<file path="config.mk">
export PLATFORM = asap7
export DESIGN_NAME = mips_fetch
export DESIGN_NICKNAME = d
export VERILOG_FILES = /design/src/rtl/mips_fetch.sv
export SDC_FILE = /design/constraint.sdc
export NUM_CORES = 1
export LEC_CHECK = 0
export ABC_AREA = 1
export BUFFER_PORTS_ARGS = -buffer_cell BUFx3_ASAP7_75t_R
export CAP_MARGIN = 30
export CORE_MARGIN = 1.2
export CORE_UTILIZATION = 40
export CORNER = BC
export CTS_BUF_LIST = BUFx4_ASAP7_75t_R BUFx8_ASAP7_75t_R BUFx16f_ASAP7_75t_R
export CTS_CLUSTER_DIAMETER = 50
export DETAILED_ROUTE_END_ITERATION = 8
export PLACE_DENSITY = 0.65
export RECOVER_POWER = 25
export SLEW_MARGIN = 20
export SYNTH_ARGS = -nofsm -noshare
export SYNTH_HDL_FRONTEND = slang
export SYNTH_SLANG_ARGS = --single-unit
export TNS_END_PERCENT = 20
</file>
<file path="constraint.sdc">
# times in ps, capacitances in fF
create_clock -name clk -period 240 [get_ports clk]
set_clock_uncertainty 5 [all_clocks]
set_input_delay 24 -clock clk [delete_from_list [all_inputs] [get_ports clk]]
set_output_delay 24 -clock clk [all_outputs]
set_load 3 [all_outputs]
</file>
<file path="src/rtl/mips_fetch.sv">
// Instruction fetch stage: streams one read per cycle into mips_memory and hands
// returned words, tagged with their PC, to decode through a one-entry skid buffer.
module mips_fetch #(
  parameter int unsigned MEMSIZE    = 1024,
  parameter logic [31:0] START_ADDR = 32'h8002_0000
) (
  input  logic        clk,
  input  logic        reset,
  input  logic        stall,
  input  logic        branch_taken,
  input  logic [31:0] branch_target,
  output logic [31:0] mem_addr,
  output logic        mem_enable,
  output logic        mem_rw,
  output logic [1:0]  mem_access_size,
  input  logic [31:0] mem_dout,
  input  logic        mem_busy,
  output logic [31:0] insn,
  output logic [31:0] insn_pc,
  output logic        insn_valid,
  output logic        fetch_fault
);

  localparam logic [31:0] END_ADDR = START_ADDR + 32'(MEMSIZE) - 32'd4;

  logic [31:0] pc;
  logic        inflight;
  logic [31:0] inflight_pc;
  logic        skid_valid;
  logic [31:0] skid_insn;
  logic [31:0] skid_pc;

  logic in_range;
  logic issue_ok;   // every issue condition except the window check
  logic issue;
  logic consume;
  logic out_free;

  always_comb begin
    in_range = (pc >= START_ADDR) && (pc <= END_ADDR);
    // Holding off issue while decode stalls a full output with a read in flight
    // is what guarantees every returned word lands in a free slot.
    issue_ok = !reset && !branch_taken && !fetch_fault && !mem_busy && !skid_valid
               && !(insn_valid && stall && inflight);
    issue    = issue_ok && in_range;
    consume  = insn_valid && !stall;
    out_free = !insn_valid || consume;
  end

  assign mem_addr        = pc;
  assign mem_enable      = issue;
  assign mem_rw          = 1'b0;
  assign mem_access_size = 2'b00;

  // NOTE: sequential state uses non-blocking assignments only, so every read of
  // pc/insn_valid/etc. in this block sees the pre-edge value.
  always_ff @(posedge clk) begin
    if (reset) begin
      pc          <= START_ADDR;
      inflight    <= 1'b0;
      skid_valid  <= 1'b0;
      insn_valid  <= 1'b0;
      insn        <= 32'd0;
      insn_pc     <= 32'd0;
      fetch_fault <= 1'b0;
    end else begin
      inflight <= issue;
      if (issue) pc <= pc + 32'd4;
      if (issue_ok && !in_range) fetch_fault <= 1'b1;

      if (branch_taken) begin
        pc         <= {branch_target[31:2], 2'b00};
        skid_valid <= 1'b0;
        insn_valid <= 1'b0;
      end else if (out_free) begin
        if (skid_valid) begin
          insn       <= skid_insn;
          insn_pc    <= skid_pc;
          insn_valid <= 1'b1;
          skid_valid <= 1'b0;
        end else if (inflight) begin
          insn       <= mem_dout;
          insn_pc    <= inflight_pc;
          insn_valid <= 1'b1;
        end else begin
          insn_valid <= 1'b0;
        end
      end else if (inflight) begin
        skid_valid <= 1'b1;
      end
    end
  end

  // NOTE: payload registers carry no reset; their valid flags above gate every use.
  always_ff @(posedge clk) begin
    if (issue) inflight_pc <= pc;
    if (!branch_taken && !out_free && inflight) begin
      skid_insn <= mem_dout;
      skid_pc   <= inflight_pc;
    end
  end

endmodule

</file>
<file path="asap7_excerpts/config.mk">
# Excerpt of asap7/config.mk
# The design's config.mk overrides what is set with ?=.
export DONT_USE_CELLS          = *x1p*_ASAP7* *xp*_ASAP7*
export DONT_USE_CELLS          += SDF* ICG*
export IO_PLACER_H             ?= M4
export IO_PLACER_V             ?= M5
export PLACE_DENSITY ?= 0.60
export MIN_ROUTING_LAYER       ?= M2
export MIN_CLK_ROUTING_LAYER   ?= M4
export MAX_ROUTING_LAYER       ?= M7
</file>
<file path="asap7_excerpts/tech.lef">
# Excerpt of asap7/lef/asap7_tech_1x_201209.lef
LAYER M1
  TYPE ROUTING ;
  DIRECTION VERTICAL ;
  PITCH 0.036 ;
  WIDTH 0.018 ;
END M1
LAYER M2
  TYPE ROUTING ;
  DIRECTION HORIZONTAL ;
  WIDTH 0.018 ;
  PITCH 0.045 0.036 ;
END M2
LAYER M3
  TYPE ROUTING ;
  DIRECTION VERTICAL ;
  PITCH 0.036 ;
  WIDTH 0.018 ;
END M3
LAYER M4
  TYPE ROUTING ;
  DIRECTION HORIZONTAL ;
  PITCH 0.048 ;
  WIDTH 0.024 ;
END M4
LAYER M5
  TYPE ROUTING ;
  DIRECTION VERTICAL ;
  PITCH 0.048 ;
  WIDTH 0.024 ;
END M5
LAYER M6
  TYPE ROUTING ;
  DIRECTION HORIZONTAL ;
  PITCH 0.064 ;
  WIDTH 0.032 ;
END M6
LAYER M7
  TYPE ROUTING ;
  DIRECTION VERTICAL ;
  PITCH 0.064 ;
  WIDTH 0.032 ;
  TYPE ROUTING ;
  DIRECTION VERTICAL ;
END M7
# Excerpt of asap7/lef/asap7sc7p5t_28_R_1x_220121a.lef
SITE asap7sc7p5t
  CLASS CORE ;
  SIZE 0.054 BY 0.270 ;
END asap7sc7p5t
</file>
<file path="asap7_excerpts/setRC.tcl">
# Excerpt of asap7/setRC.tcl
# Resistance in kohm and capacitance in fF, per um of wire. Final timing uses extracted values instead.
set_layer_rc -layer M2 -resistance 4.62311E-02 -capacitance 1.84542E-01
set_layer_rc -layer M3 -resistance 3.63251E-02 -capacitance 1.53955E-01
set_layer_rc -layer M4 -resistance 2.03083E-02 -capacitance 1.89434E-01
set_layer_rc -layer M5 -resistance 1.93005E-02 -capacitance 1.71593E-01
set_layer_rc -layer M6 -resistance 1.18619E-02 -capacitance 1.76146E-01
set_layer_rc -layer M7 -resistance 1.25311E-02 -capacitance 1.47030E-01
set_wire_rc -signal -resistance 3.23151E-02 -capacitance 1.73323E-01
set_wire_rc -clock -resistance 5.13971E-02 -capacitance 1.44549E-01
</file>
<file path="asap7_excerpts/cells.lib">
/* An excerpt, not the whole library; the values are those that the flow read. It holds, for a
   selection of cell families, the type with the most instances after synthesis. Some cells of the
   worst setup path after layout are included. Delay tables are given for some arcs of that path,
   cut to the rows and columns near its slews and loads. Where several tables fit an arc's edges,
   the slowest sets its delay; tables that set no delay on this path are left out. Further tables
   are examples, with their first few index points only. Units and nominal conditions, the same in
   each file, are given once. Everything else is left out. */
/* asap7/lib/NLDM/asap7sc7p5t_INVBUF_RVT_FF_nldm_220122.lib.gz */
library (asap7sc7p5t_INVBUF_RVT_FF_nldm_211120) {
  delay_model : table_lookup;
  capacitive_load_unit (1,ff);
  leakage_power_unit : "1pW";
  time_unit : "1ps";
  voltage_unit : "1V";
  input_threshold_pct_fall : 50;
  input_threshold_pct_rise : 50;
  nom_temperature : 0;
  nom_voltage : 0.77;
  output_threshold_pct_fall : 50;
  output_threshold_pct_rise : 50;
  slew_lower_threshold_pct_fall : 10;
  slew_lower_threshold_pct_rise : 10;
  slew_upper_threshold_pct_fall : 90;
  slew_upper_threshold_pct_rise : 90;
  operating_conditions (PVT_0P77V_0C) {
    process : 1;
    temperature : 0;
    voltage : 0.77;
  }
  lu_table_template (delay_template_7x7_x1) {
    variable_1 : input_net_transition;
    variable_2 : total_output_net_capacitance;
  }
  cell (BUFx3_ASAP7_75t_R) {
    area : 0.08748;
    pin (Y) {
      direction : output;
      function : "A";
      timing () {
        related_pin : "A";
        timing_sense : positive_unate;
        timing_type : combinational;
        cell_rise (delay_template_7x7_x1) {
          index_1 ("5, 10");
          index_2 ("1.44, 2.88, 5.76, 11.52");
          values ( \
            "11.5991, 13.2707, 16.1685, 21.4832", \
            "13.1278, 14.7776, 17.6644, 22.9715" \
          );
        }
      }
    }
    pin (A) {
      direction : input;
      capacitance : 0.693513;
      rise_capacitance : 0.693366;
      fall_capacitance : 0.693513;
    }
  }
  cell (INVx1_ASAP7_75t_R) {
    area : 0.04374;
    leakage_power () {
      value : 32.6162;
    }
    pin (Y) {
      direction : output;
      function : "!A";
      timing () {
        related_pin : "A";
        timing_sense : negative_unate;
        timing_type : combinational;
        cell_rise (delay_template_7x7_x1) {
          index_1 ("10, 20");
          index_2 ("0.72, 1.44");
          values ( \
            "6.61307, 8.77241", \
            "8.68634, 11.5546" \
          );
        }
      }
    }
    pin (A) {
      direction : input;
      capacitance : 0.683716;
      rise_capacitance : 0.683678;
      fall_capacitance : 0.683716;
    }
  }
  cell (INVx2_ASAP7_75t_R) {
    area : 0.05832;
    pin (Y) {
      direction : output;
      function : "!A";
      timing () {
        related_pin : "A";
        timing_sense : negative_unate;
        timing_type : combinational;
        cell_fall (delay_template_7x7_x1) {
          index_1 ("5, 10, 20, 40");
          index_2 ("1.44, 2.88");
          values ( \
            "4.47426, 6.20442", \
            "5.5889, 7.70026", \
            "7.02784, 9.84565", \
            "8.81972, 12.6278" \
          );
        }
      }
    }
    pin (A) {
      direction : input;
      capacitance : 1.32045;
      rise_capacitance : 1.31949;
      fall_capacitance : 1.32045;
    }
  }
}
/* asap7/lib/NLDM/asap7sc7p5t_OA_RVT_FF_nldm_211120.lib.gz */
library (asap7sc7p5t_OA_RVT_FF_nldm_211120) {
  lu_table_template (delay_template_7x7_x1) {
    variable_1 : input_net_transition;
    variable_2 : total_output_net_capacitance;
  }
  cell (OAI21x1_ASAP7_75t_R) {
    area : 0.11664;
    pin (Y) {
      direction : output;
      function : "(!A1 * !A2) + (!B)";
      timing () {
        related_pin : "B";
        timing_sense : negative_unate;
        timing_type : combinational;
        when : "(!A1 * A2)";
        cell_fall (delay_template_7x7_x1) {
          index_1 ("5, 10, 20");
          index_2 ("0.72, 1.44, 2.88");
          values ( \
            "6.41503, 7.94793, 10.8912", \
            "7.78411, 9.36725, 12.2977", \
            "9.66994, 11.7389, 15.2334" \
          );
        }
      }
    }
    pin (A1) {
      direction : input;
      capacitance : 1.23921;
      rise_capacitance : 1.23921;
      fall_capacitance : 1.22492;
    }
    pin (A2) {
      direction : input;
      capacitance : 1.07892;
      rise_capacitance : 1.07761;
      fall_capacitance : 1.07892;
    }
    pin (B) {
      direction : input;
      capacitance : 1.37889;
      rise_capacitance : 1.37827;
      fall_capacitance : 1.37889;
    }
  }
}
/* asap7/lib/NLDM/asap7sc7p5t_SIMPLE_RVT_FF_nldm_211120.lib.gz */
library (asap7sc7p5t_SIMPLE_RVT_FF_nldm_250407) {
  lu_table_template (delay_template_7x7) {
    variable_1 : input_net_transition;
    variable_2 : total_output_net_capacitance;
  }
  cell (NAND2x1_ASAP7_75t_R) {
    area : 0.08748;
    cell_leakage_power : 73.0228;
    leakage_power () {
      value : 73.0228;
    }
    pin (Y) {
      direction : output;
      function : "(!A) + (!B)";
    }
    pin (A) {
      direction : input;
      capacitance : 1.07898;
      rise_capacitance : 1.07898;
      fall_capacitance : 1.04531;
    }
    pin (B) {
      direction : input;
      capacitance : 1.08055;
      rise_capacitance : 1.07894;
      fall_capacitance : 1.08055;
    }
  }
  cell (NOR2x1_ASAP7_75t_R) {
    area : 0.08748;
    cell_leakage_power : 45.8729;
    leakage_power () {
      value : 45.8729;
    }
    pin (Y) {
      direction : output;
      function : "(!A * !B)";
      timing () {
        related_pin : "B";
        timing_sense : negative_unate;
        timing_type : combinational;
        cell_rise (delay_template_7x7) {
          index_1 ("5, 10, 20");
          index_2 ("1.44, 2.88");
          values ( \
            "7.93538, 11.7201", \
            "9.4301, 13.2457", \
            "11.9025, 16.3684" \
          );
        }
      }
    }
    pin (A) {
      direction : input;
      capacitance : 1.08944;
      rise_capacitance : 1.05275;
      fall_capacitance : 1.08944;
    }
    pin (B) {
      direction : input;
      capacitance : 1.10419;
      rise_capacitance : 1.10419;
      fall_capacitance : 1.10223;
    }
  }
  cell (OR5x1_ASAP7_75t_R) {
    area : 0.11664;
    pin (Y) {
      direction : output;
      function : "(A) + (B) + (C) + (D) + (E)";
      timing () {
        related_pin : "A";
        timing_sense : positive_unate;
        timing_type : combinational;
        cell_fall (delay_template_7x7) {
          index_1 ("5, 10");
          index_2 ("1.44, 2.88, 5.76");
          values ( \
            "27.9999, 33.1568, 41.6579", \
            "29.002, 34.1527, 42.6577" \
          );
        }
      }
    }
    pin (A) {
      direction : input;
      capacitance : 0.56734;
      rise_capacitance : 0.56734;
      fall_capacitance : 0.565436;
    }
    pin (B) {
      direction : input;
      capacitance : 0.522478;
      rise_capacitance : 0.511084;
      fall_capacitance : 0.522478;
    }
    pin (C) {
      direction : input;
      capacitance : 0.520474;
      rise_capacitance : 0.508527;
      fall_capacitance : 0.520474;
    }
    pin (D) {
      direction : input;
      capacitance : 0.52088;
      rise_capacitance : 0.508005;
      fall_capacitance : 0.52088;
    }
    pin (E) {
      direction : input;
      capacitance : 0.561649;
      rise_capacitance : 0.547954;
      fall_capacitance : 0.561649;
    }
  }
}
/* asap7/lib/NLDM/asap7sc7p5t_SEQ_RVT_FF_nldm_220123.lib */
library (asap7sc7p5t_SEQ_RVT_FF_nldm_220123) {
  lu_table_template (delay_template_7x7) {
    variable_1 : input_net_transition;
    variable_2 : total_output_net_capacitance;
  }
  power_lut_template (passive_power_template_7x1) {
    variable_1 : input_transition_time;
  }
  cell (DFFHQNx1_ASAP7_75t_R) {
    area : 0.2916;
    leakage_power () {
      value : 150.698;
    }
    pin (QN) {
      direction : output;
      function : "IQN";
    }
    pin (CLK) {
      direction : input;
      capacitance : 0.52201;
      rise_capacitance : 0.517449;
      fall_capacitance : 0.52201;
      internal_power () {
        when : "(!D * !QN)";
        fall_power (passive_power_template_7x1) {
          index_1 ("5, 10, 20");
          values ( \
            "0.729938, 0.724046, 0.718802" \
          );
        }
      }
    }
    pin (D) {
      direction : input;
      capacitance : 0.62135;
      rise_capacitance : 0.62135;
      fall_capacitance : 0.619256;
    }
    ff (IQN,IQNN) {
      clocked_on : "CLK";
      next_state : "!D";
    }
  }
  cell (DFFHQNx3_ASAP7_75t_R) {
    area : 0.32076;
    pin (QN) {
      direction : output;
      function : "IQN";
      timing () {
        related_pin : "CLK";
        timing_sense : non_unate;
        timing_type : rising_edge;
        cell_rise (delay_template_7x7) {
          index_1 ("5, 10, 20");
          index_2 ("1.44, 2.88, 5.76");
          values ( \
            "44.1348, 47.2418, 52.2854", \
            "45.6981, 48.812, 53.8605", \
            "48.297, 51.4006, 56.4425" \
          );
        }
      }
    }
    pin (CLK) {
      direction : input;
      capacitance : 0.522174;
      rise_capacitance : 0.518012;
      fall_capacitance : 0.522174;
    }
    pin (D) {
      direction : input;
      capacitance : 0.621641;
      rise_capacitance : 0.621641;
      fall_capacitance : 0.619516;
    }
    ff (IQN,IQNN) {
      clocked_on : "CLK";
      next_state : "!D";
    }
  }
}
</file>
The excerpt's cells in the synthesized netlist --
Cells by type:
- DFFHQNx1 | count 188, area of all instances 54.821 µm²
- NAND2x1 | count 183, area of all instances 16.009 µm²
- INVx1 | count 133, area of all instances 5.817 µm²
- NOR2x1 | count 77, area of all instances 6.736 µm²
- BUFx3 | count 16, area of all instances 1.400 µm²
- OAI21x1 | count 12, area of all instances 1.400 µm²
- INVx2 | count 3, area of all instances 0.175 µm²
- OR5x1 | count 1, area of all instances 0.117 µm²
- other types (15) | count 359, area of all instances 37.164 µm²
- total | count 972, area of all instances 123.638 µm²

Cell delays on the worst setup path of the routed design --
Loads are pin plus wire capacitance. Wire resistance can move a delay away from a plain table lookup.
Start of the path: path kind flip-flop to output port, launch clock arrival 80.3 ps
Arcs:
- DFFHQNx3 | arc CLK->QN, transitions rise->rise, wire delay to the input 0.0 ps, input transition 15.4 ps, fanout 2, load capacitance 2.27 fF, cell delay 48.9 ps
- INVx2 | arc A->Y, transitions rise->fall, wire delay to the input 0.2 ps, input transition 18.5 ps, fanout 1, load capacitance 1.14 fF, cell delay 6.2 ps
- NOR2x1 | arc B->Y, transitions fall->rise, wire delay to the input 0.0 ps, input transition 7.1 ps, fanout 1, load capacitance 1.45 fF, cell delay 8.5 ps
- OAI21x1 | arc B->Y, transitions rise->fall, wire delay to the input 0.1 ps, input transition 12.0 ps, fanout 1, load capacitance 1.14 fF, cell delay 9.1 ps
- NOR2x1 | arc B->Y, transitions fall->rise, wire delay to the input 0.1 ps, input transition 11.8 ps, fanout 2, load capacitance 2.19 fF, cell delay 11.9 ps
- INVx2 | arc A->Y, transitions rise->fall, wire delay to the input 0.2 ps, input transition 17.1 ps, fanout 2, load capacitance 2.02 fF, cell delay 7.6 ps
- OR5x1 | arc A->Y, transitions fall->fall, wire delay to the input 0.2 ps, input transition 9.4 ps, fanout 2, load capacitance 1.50 fF, cell delay 29.1 ps
- INVx1 | arc A->Y, transitions fall->rise, wire delay to the input 0.1 ps, input transition 15.6 ps, fanout 1, load capacitance 0.78 fF, cell delay 8.0 ps
- BUFx3 | arc A->Y, transitions rise->rise, wire delay to the input 0.0 ps, input transition 9.2 ps, fanout 1, load capacitance 3.44 fF, cell delay 14.9 ps
End of the path: data arrival time 225.8 ps, required time 211.0 ps, setup slack -14.8 ps

==> results.sh <==
export IMPL_setup_ws_ps=-14.8
export IMPL_synth_distinct_cells=23
export IMPL_synthCells=972
export IMPL_syn_avg_cell_area_sq_um=0.127
export IMPL_routedWlPerCell_microns=1.62
export IMPL_nets=1471
export IMPL_cpPeakStageDelay_ps=49
export IMPL_finalWirelength_microns=2500
export IMPL_period_minus_slack_ps=255
export IMPL_path_delay_family="simple AND/OR/NAND/NOR gates"
export IMPL_power_density_nw_per_um2=17100
export IMPL_critPathRequiredTime_ps=211
export IMPL_cts_tree="built"
export IMPL_path_max_fanout=2
export IMPL_clk_insertion_delay_late_ps=82
export IMPL_vias_per_cell=5.89
export IMPL_setup_tns_ps=-14.8
export IMPL_postRouteAntennaNets=0
export IMPL_htreeDepth=4
export IMPL_synth_top_cell_area_share=0.443
export IMPL_p_leak_nw=118
export IMPL_peakVddDrop_mv=7.68
export IMPL_slew_headroom=0.552
export IMPL_root_buffer="BUFx4"
export IMPL_min_from="stall"
export IMPL_p_total_mw=2.85
export IMPL_vias=9082
export IMPL_die_h_microns=20.0
export IMPL_start_kind="flop"
export IMPL_setup_viol=1
export IMPL_cp_slowest_cell="DFFHQNx3"
export IMPL_dp_cells=1214
export IMPL_port_buffers=161
export IMPL_die_area_sq_um=399
export IMPL_r2r_cells=9
export IMPL_routabilityCongestion=0.515
export IMPL_syn2layout_area_growth_pct=35.2
export IMPL_end_kind="output pin"
export IMPL_cts_buffers=17
export IMPL_grtUsageTotal=0.0740
export IMPL_max_cap_viol_count=0
export IMPL_diodes=0
export IMPL_ys_seq_area_frac=0.443
export IMPL_drive_above_1_share=0.488
export IMPL_synth_top_area_cell="DFFHQNx1"
export IMPL_critical_path_class="flop to output pin"
export IMPL_status="complete, but fails checks"
export IMPL_clock_sinks=188
export IMPL_hpwl_microns=1510
export IMPL_grt_ovfl_total=0
export IMPL_holdPathStages=8
export IMPL_initial_core_util=0.409
export IMPL_num_io_pins=171
export IMPL_violations="setup timing"
export IMPL_cp_buffers_inverters=4
export IMPL_grt_pass1_wl_microns=3990
export IMPL_crit_path_start="skid_valid"
export IMPL_finalCritPeriodShare=1.06
export IMPL_drt_iter0_drc=160
export IMPL_arrival_ps=226
export IMPL_layoutNonFillerInstCount=1543
export IMPL_clk_pin_slew_ps=15
export IMPL_fmax_mhz=3920
export IMPL_synth_warnings=1
export IMPL_design_area_sq_um=167
export IMPL_row_count=64
export IMPL_ys_flop_type="DFFHQNx1"
export IMPL_drc_errors=0
export IMPL_reg2reg_from="insn_valid"
export IMPL_num_fill_cells=1560
export IMPL_final_hold_viol_count=0
export IMPL_firstDrtPassIters=4
export IMPL_design_core_area_sq_um=302
export IMPL_syn_area_sq_um=124
export IMPL_pre_cts_ws_ps=33.0
export IMPL_cts_path_max_buffers=2
export IMPL_placedInstanceArea_sq_um=139
export IMPL_grt_max_degree=125
export IMPL_fp_dieW_microns=20.0
export IMPL_rsz0062_at_grt="true"
export IMPL_cp_num_cells=8
export IMPL_tightest_slew_ps=143
export IMPL_cp_cell_sequence="INVx2, NOR2x1, OAI21x1, NOR2x1, INVx2, OR5x1, INVx1, BUFx3"
export IMPL_report_final_slew_viol_count=0
export IMPL_grt_pass1_vias=8634
export IMPL_synthTopCellsByArea="DFFHQNx1 (44%), NAND2x1 (13%), OA21x2 (6.0%)"
export IMPL_final_cell_mix="BUFx2 (357), DFFHQNx1 (187), NAND2x1 (182)"
export IMPL_ys_seq_elements=188
export IMPL_async_flop_share=0
export IMPL_worstHoldPathType="input pin to flop"
export IMPL_final_common_cell="BUFx2"
## worst min-delay path, cell delays in order
cell,delay (ps)
BUFx2,11
BUFx3,11
NAND2x1,9
OAI21x1,9
NOR2x1,8
INVx2,7
OR5x1,14
INVx1,6
## synth_stat cells, types with 2 or more instances
cell type and instances:
AND2x2 30, AND3x1 3, AO21x1 68, AOI21x1 29, BUFx2 53, BUFx3 16
BUFx6f 2, DFFHQNx1 188, INVx1 133, INVx2 3, NAND2x1 183, NAND3x1 29
NOR2x1 77, OA211x2 62, OA21x2 73, OAI21x1 12, XOR2x2 5
## flip-flops by register name, summed over array words and instances (netlist names)
name,flops
insn,32
skid_insn,32
inflight_pc,30
insn_pc,30
mem_addr,30
skid_pc,30
fetch_fault,1
inflight,1
insn_valid,1
skid_valid,1
## final cells by class
cell class	instances	area [sq um]	share of cell area
Multi-Input combinational cell	573	57.2	0.342
Tie cell	7	0.306	0.00183
Clock inverter	14	1.72	0.0103
Clock buffer	18	5.55	0.0332
Sequential cell	188	54.9	0.328
Tap cell	128	3.73	0.0223
Timing Repair Buffer	478	37.7	0.226
Inverter	137	6.09	0.0365
## cell families after synthesis
logic type      synth area share
compound gates             0.207
other cells             0.000354
flops                      0.443
xor+xnor                 0.00649
buf+inv                   0.0969
simple gates               0.246
## stage by stage
stage                      util  hold slack, ps
after CTS                 0.545           -28.3
after detailed placement  0.460            29.1
after global routing      0.553          0.0399
after global placement    0.460            29.2
after floorplan               -            22.1
final                     0.553           0.705
## worst paths after layout
check	end	slack, ps
worst min-delay path	inflight	0.7
worst max-delay path	mem_enable	-15
worst max register to register	skid_insn[0]	11
worst min register to register	inflight_pc[31]	29
## what timing repair did
item	4_1_cts	5_1_grt
setup buffers	2	0
hold endpoints to repair	103	36
resized for setup	1	2
hold buffers	251	44
pin swaps	0	0
endpoints found under the setup margin	1	55
## power breakdown
group / switching (mW) / internal (mW) / leakage (nW) / total (mW)
Clock: 0.561 / 0.736 / 6.86 / 1.30
Combinational: 0.144 / 0.183 / 82.9 / 0.328
Sequential: 0.0162 / 1.21 / 28.0 / 1.23
## per-layer routing
metal | vias up | track usage | wire length (microns)
M2 | 4703 | 0.167 | 1030
M5 | 0 | 0.0176 | 65
M4 | 69 | 0.0322 | 229
M6 | 0 | 0 | 0
M1 | 3911 | - | -
M3 | 399 | 0.144 | 1180
M7 | - | 0 | 0
Power figures use the tool's default switching activity.
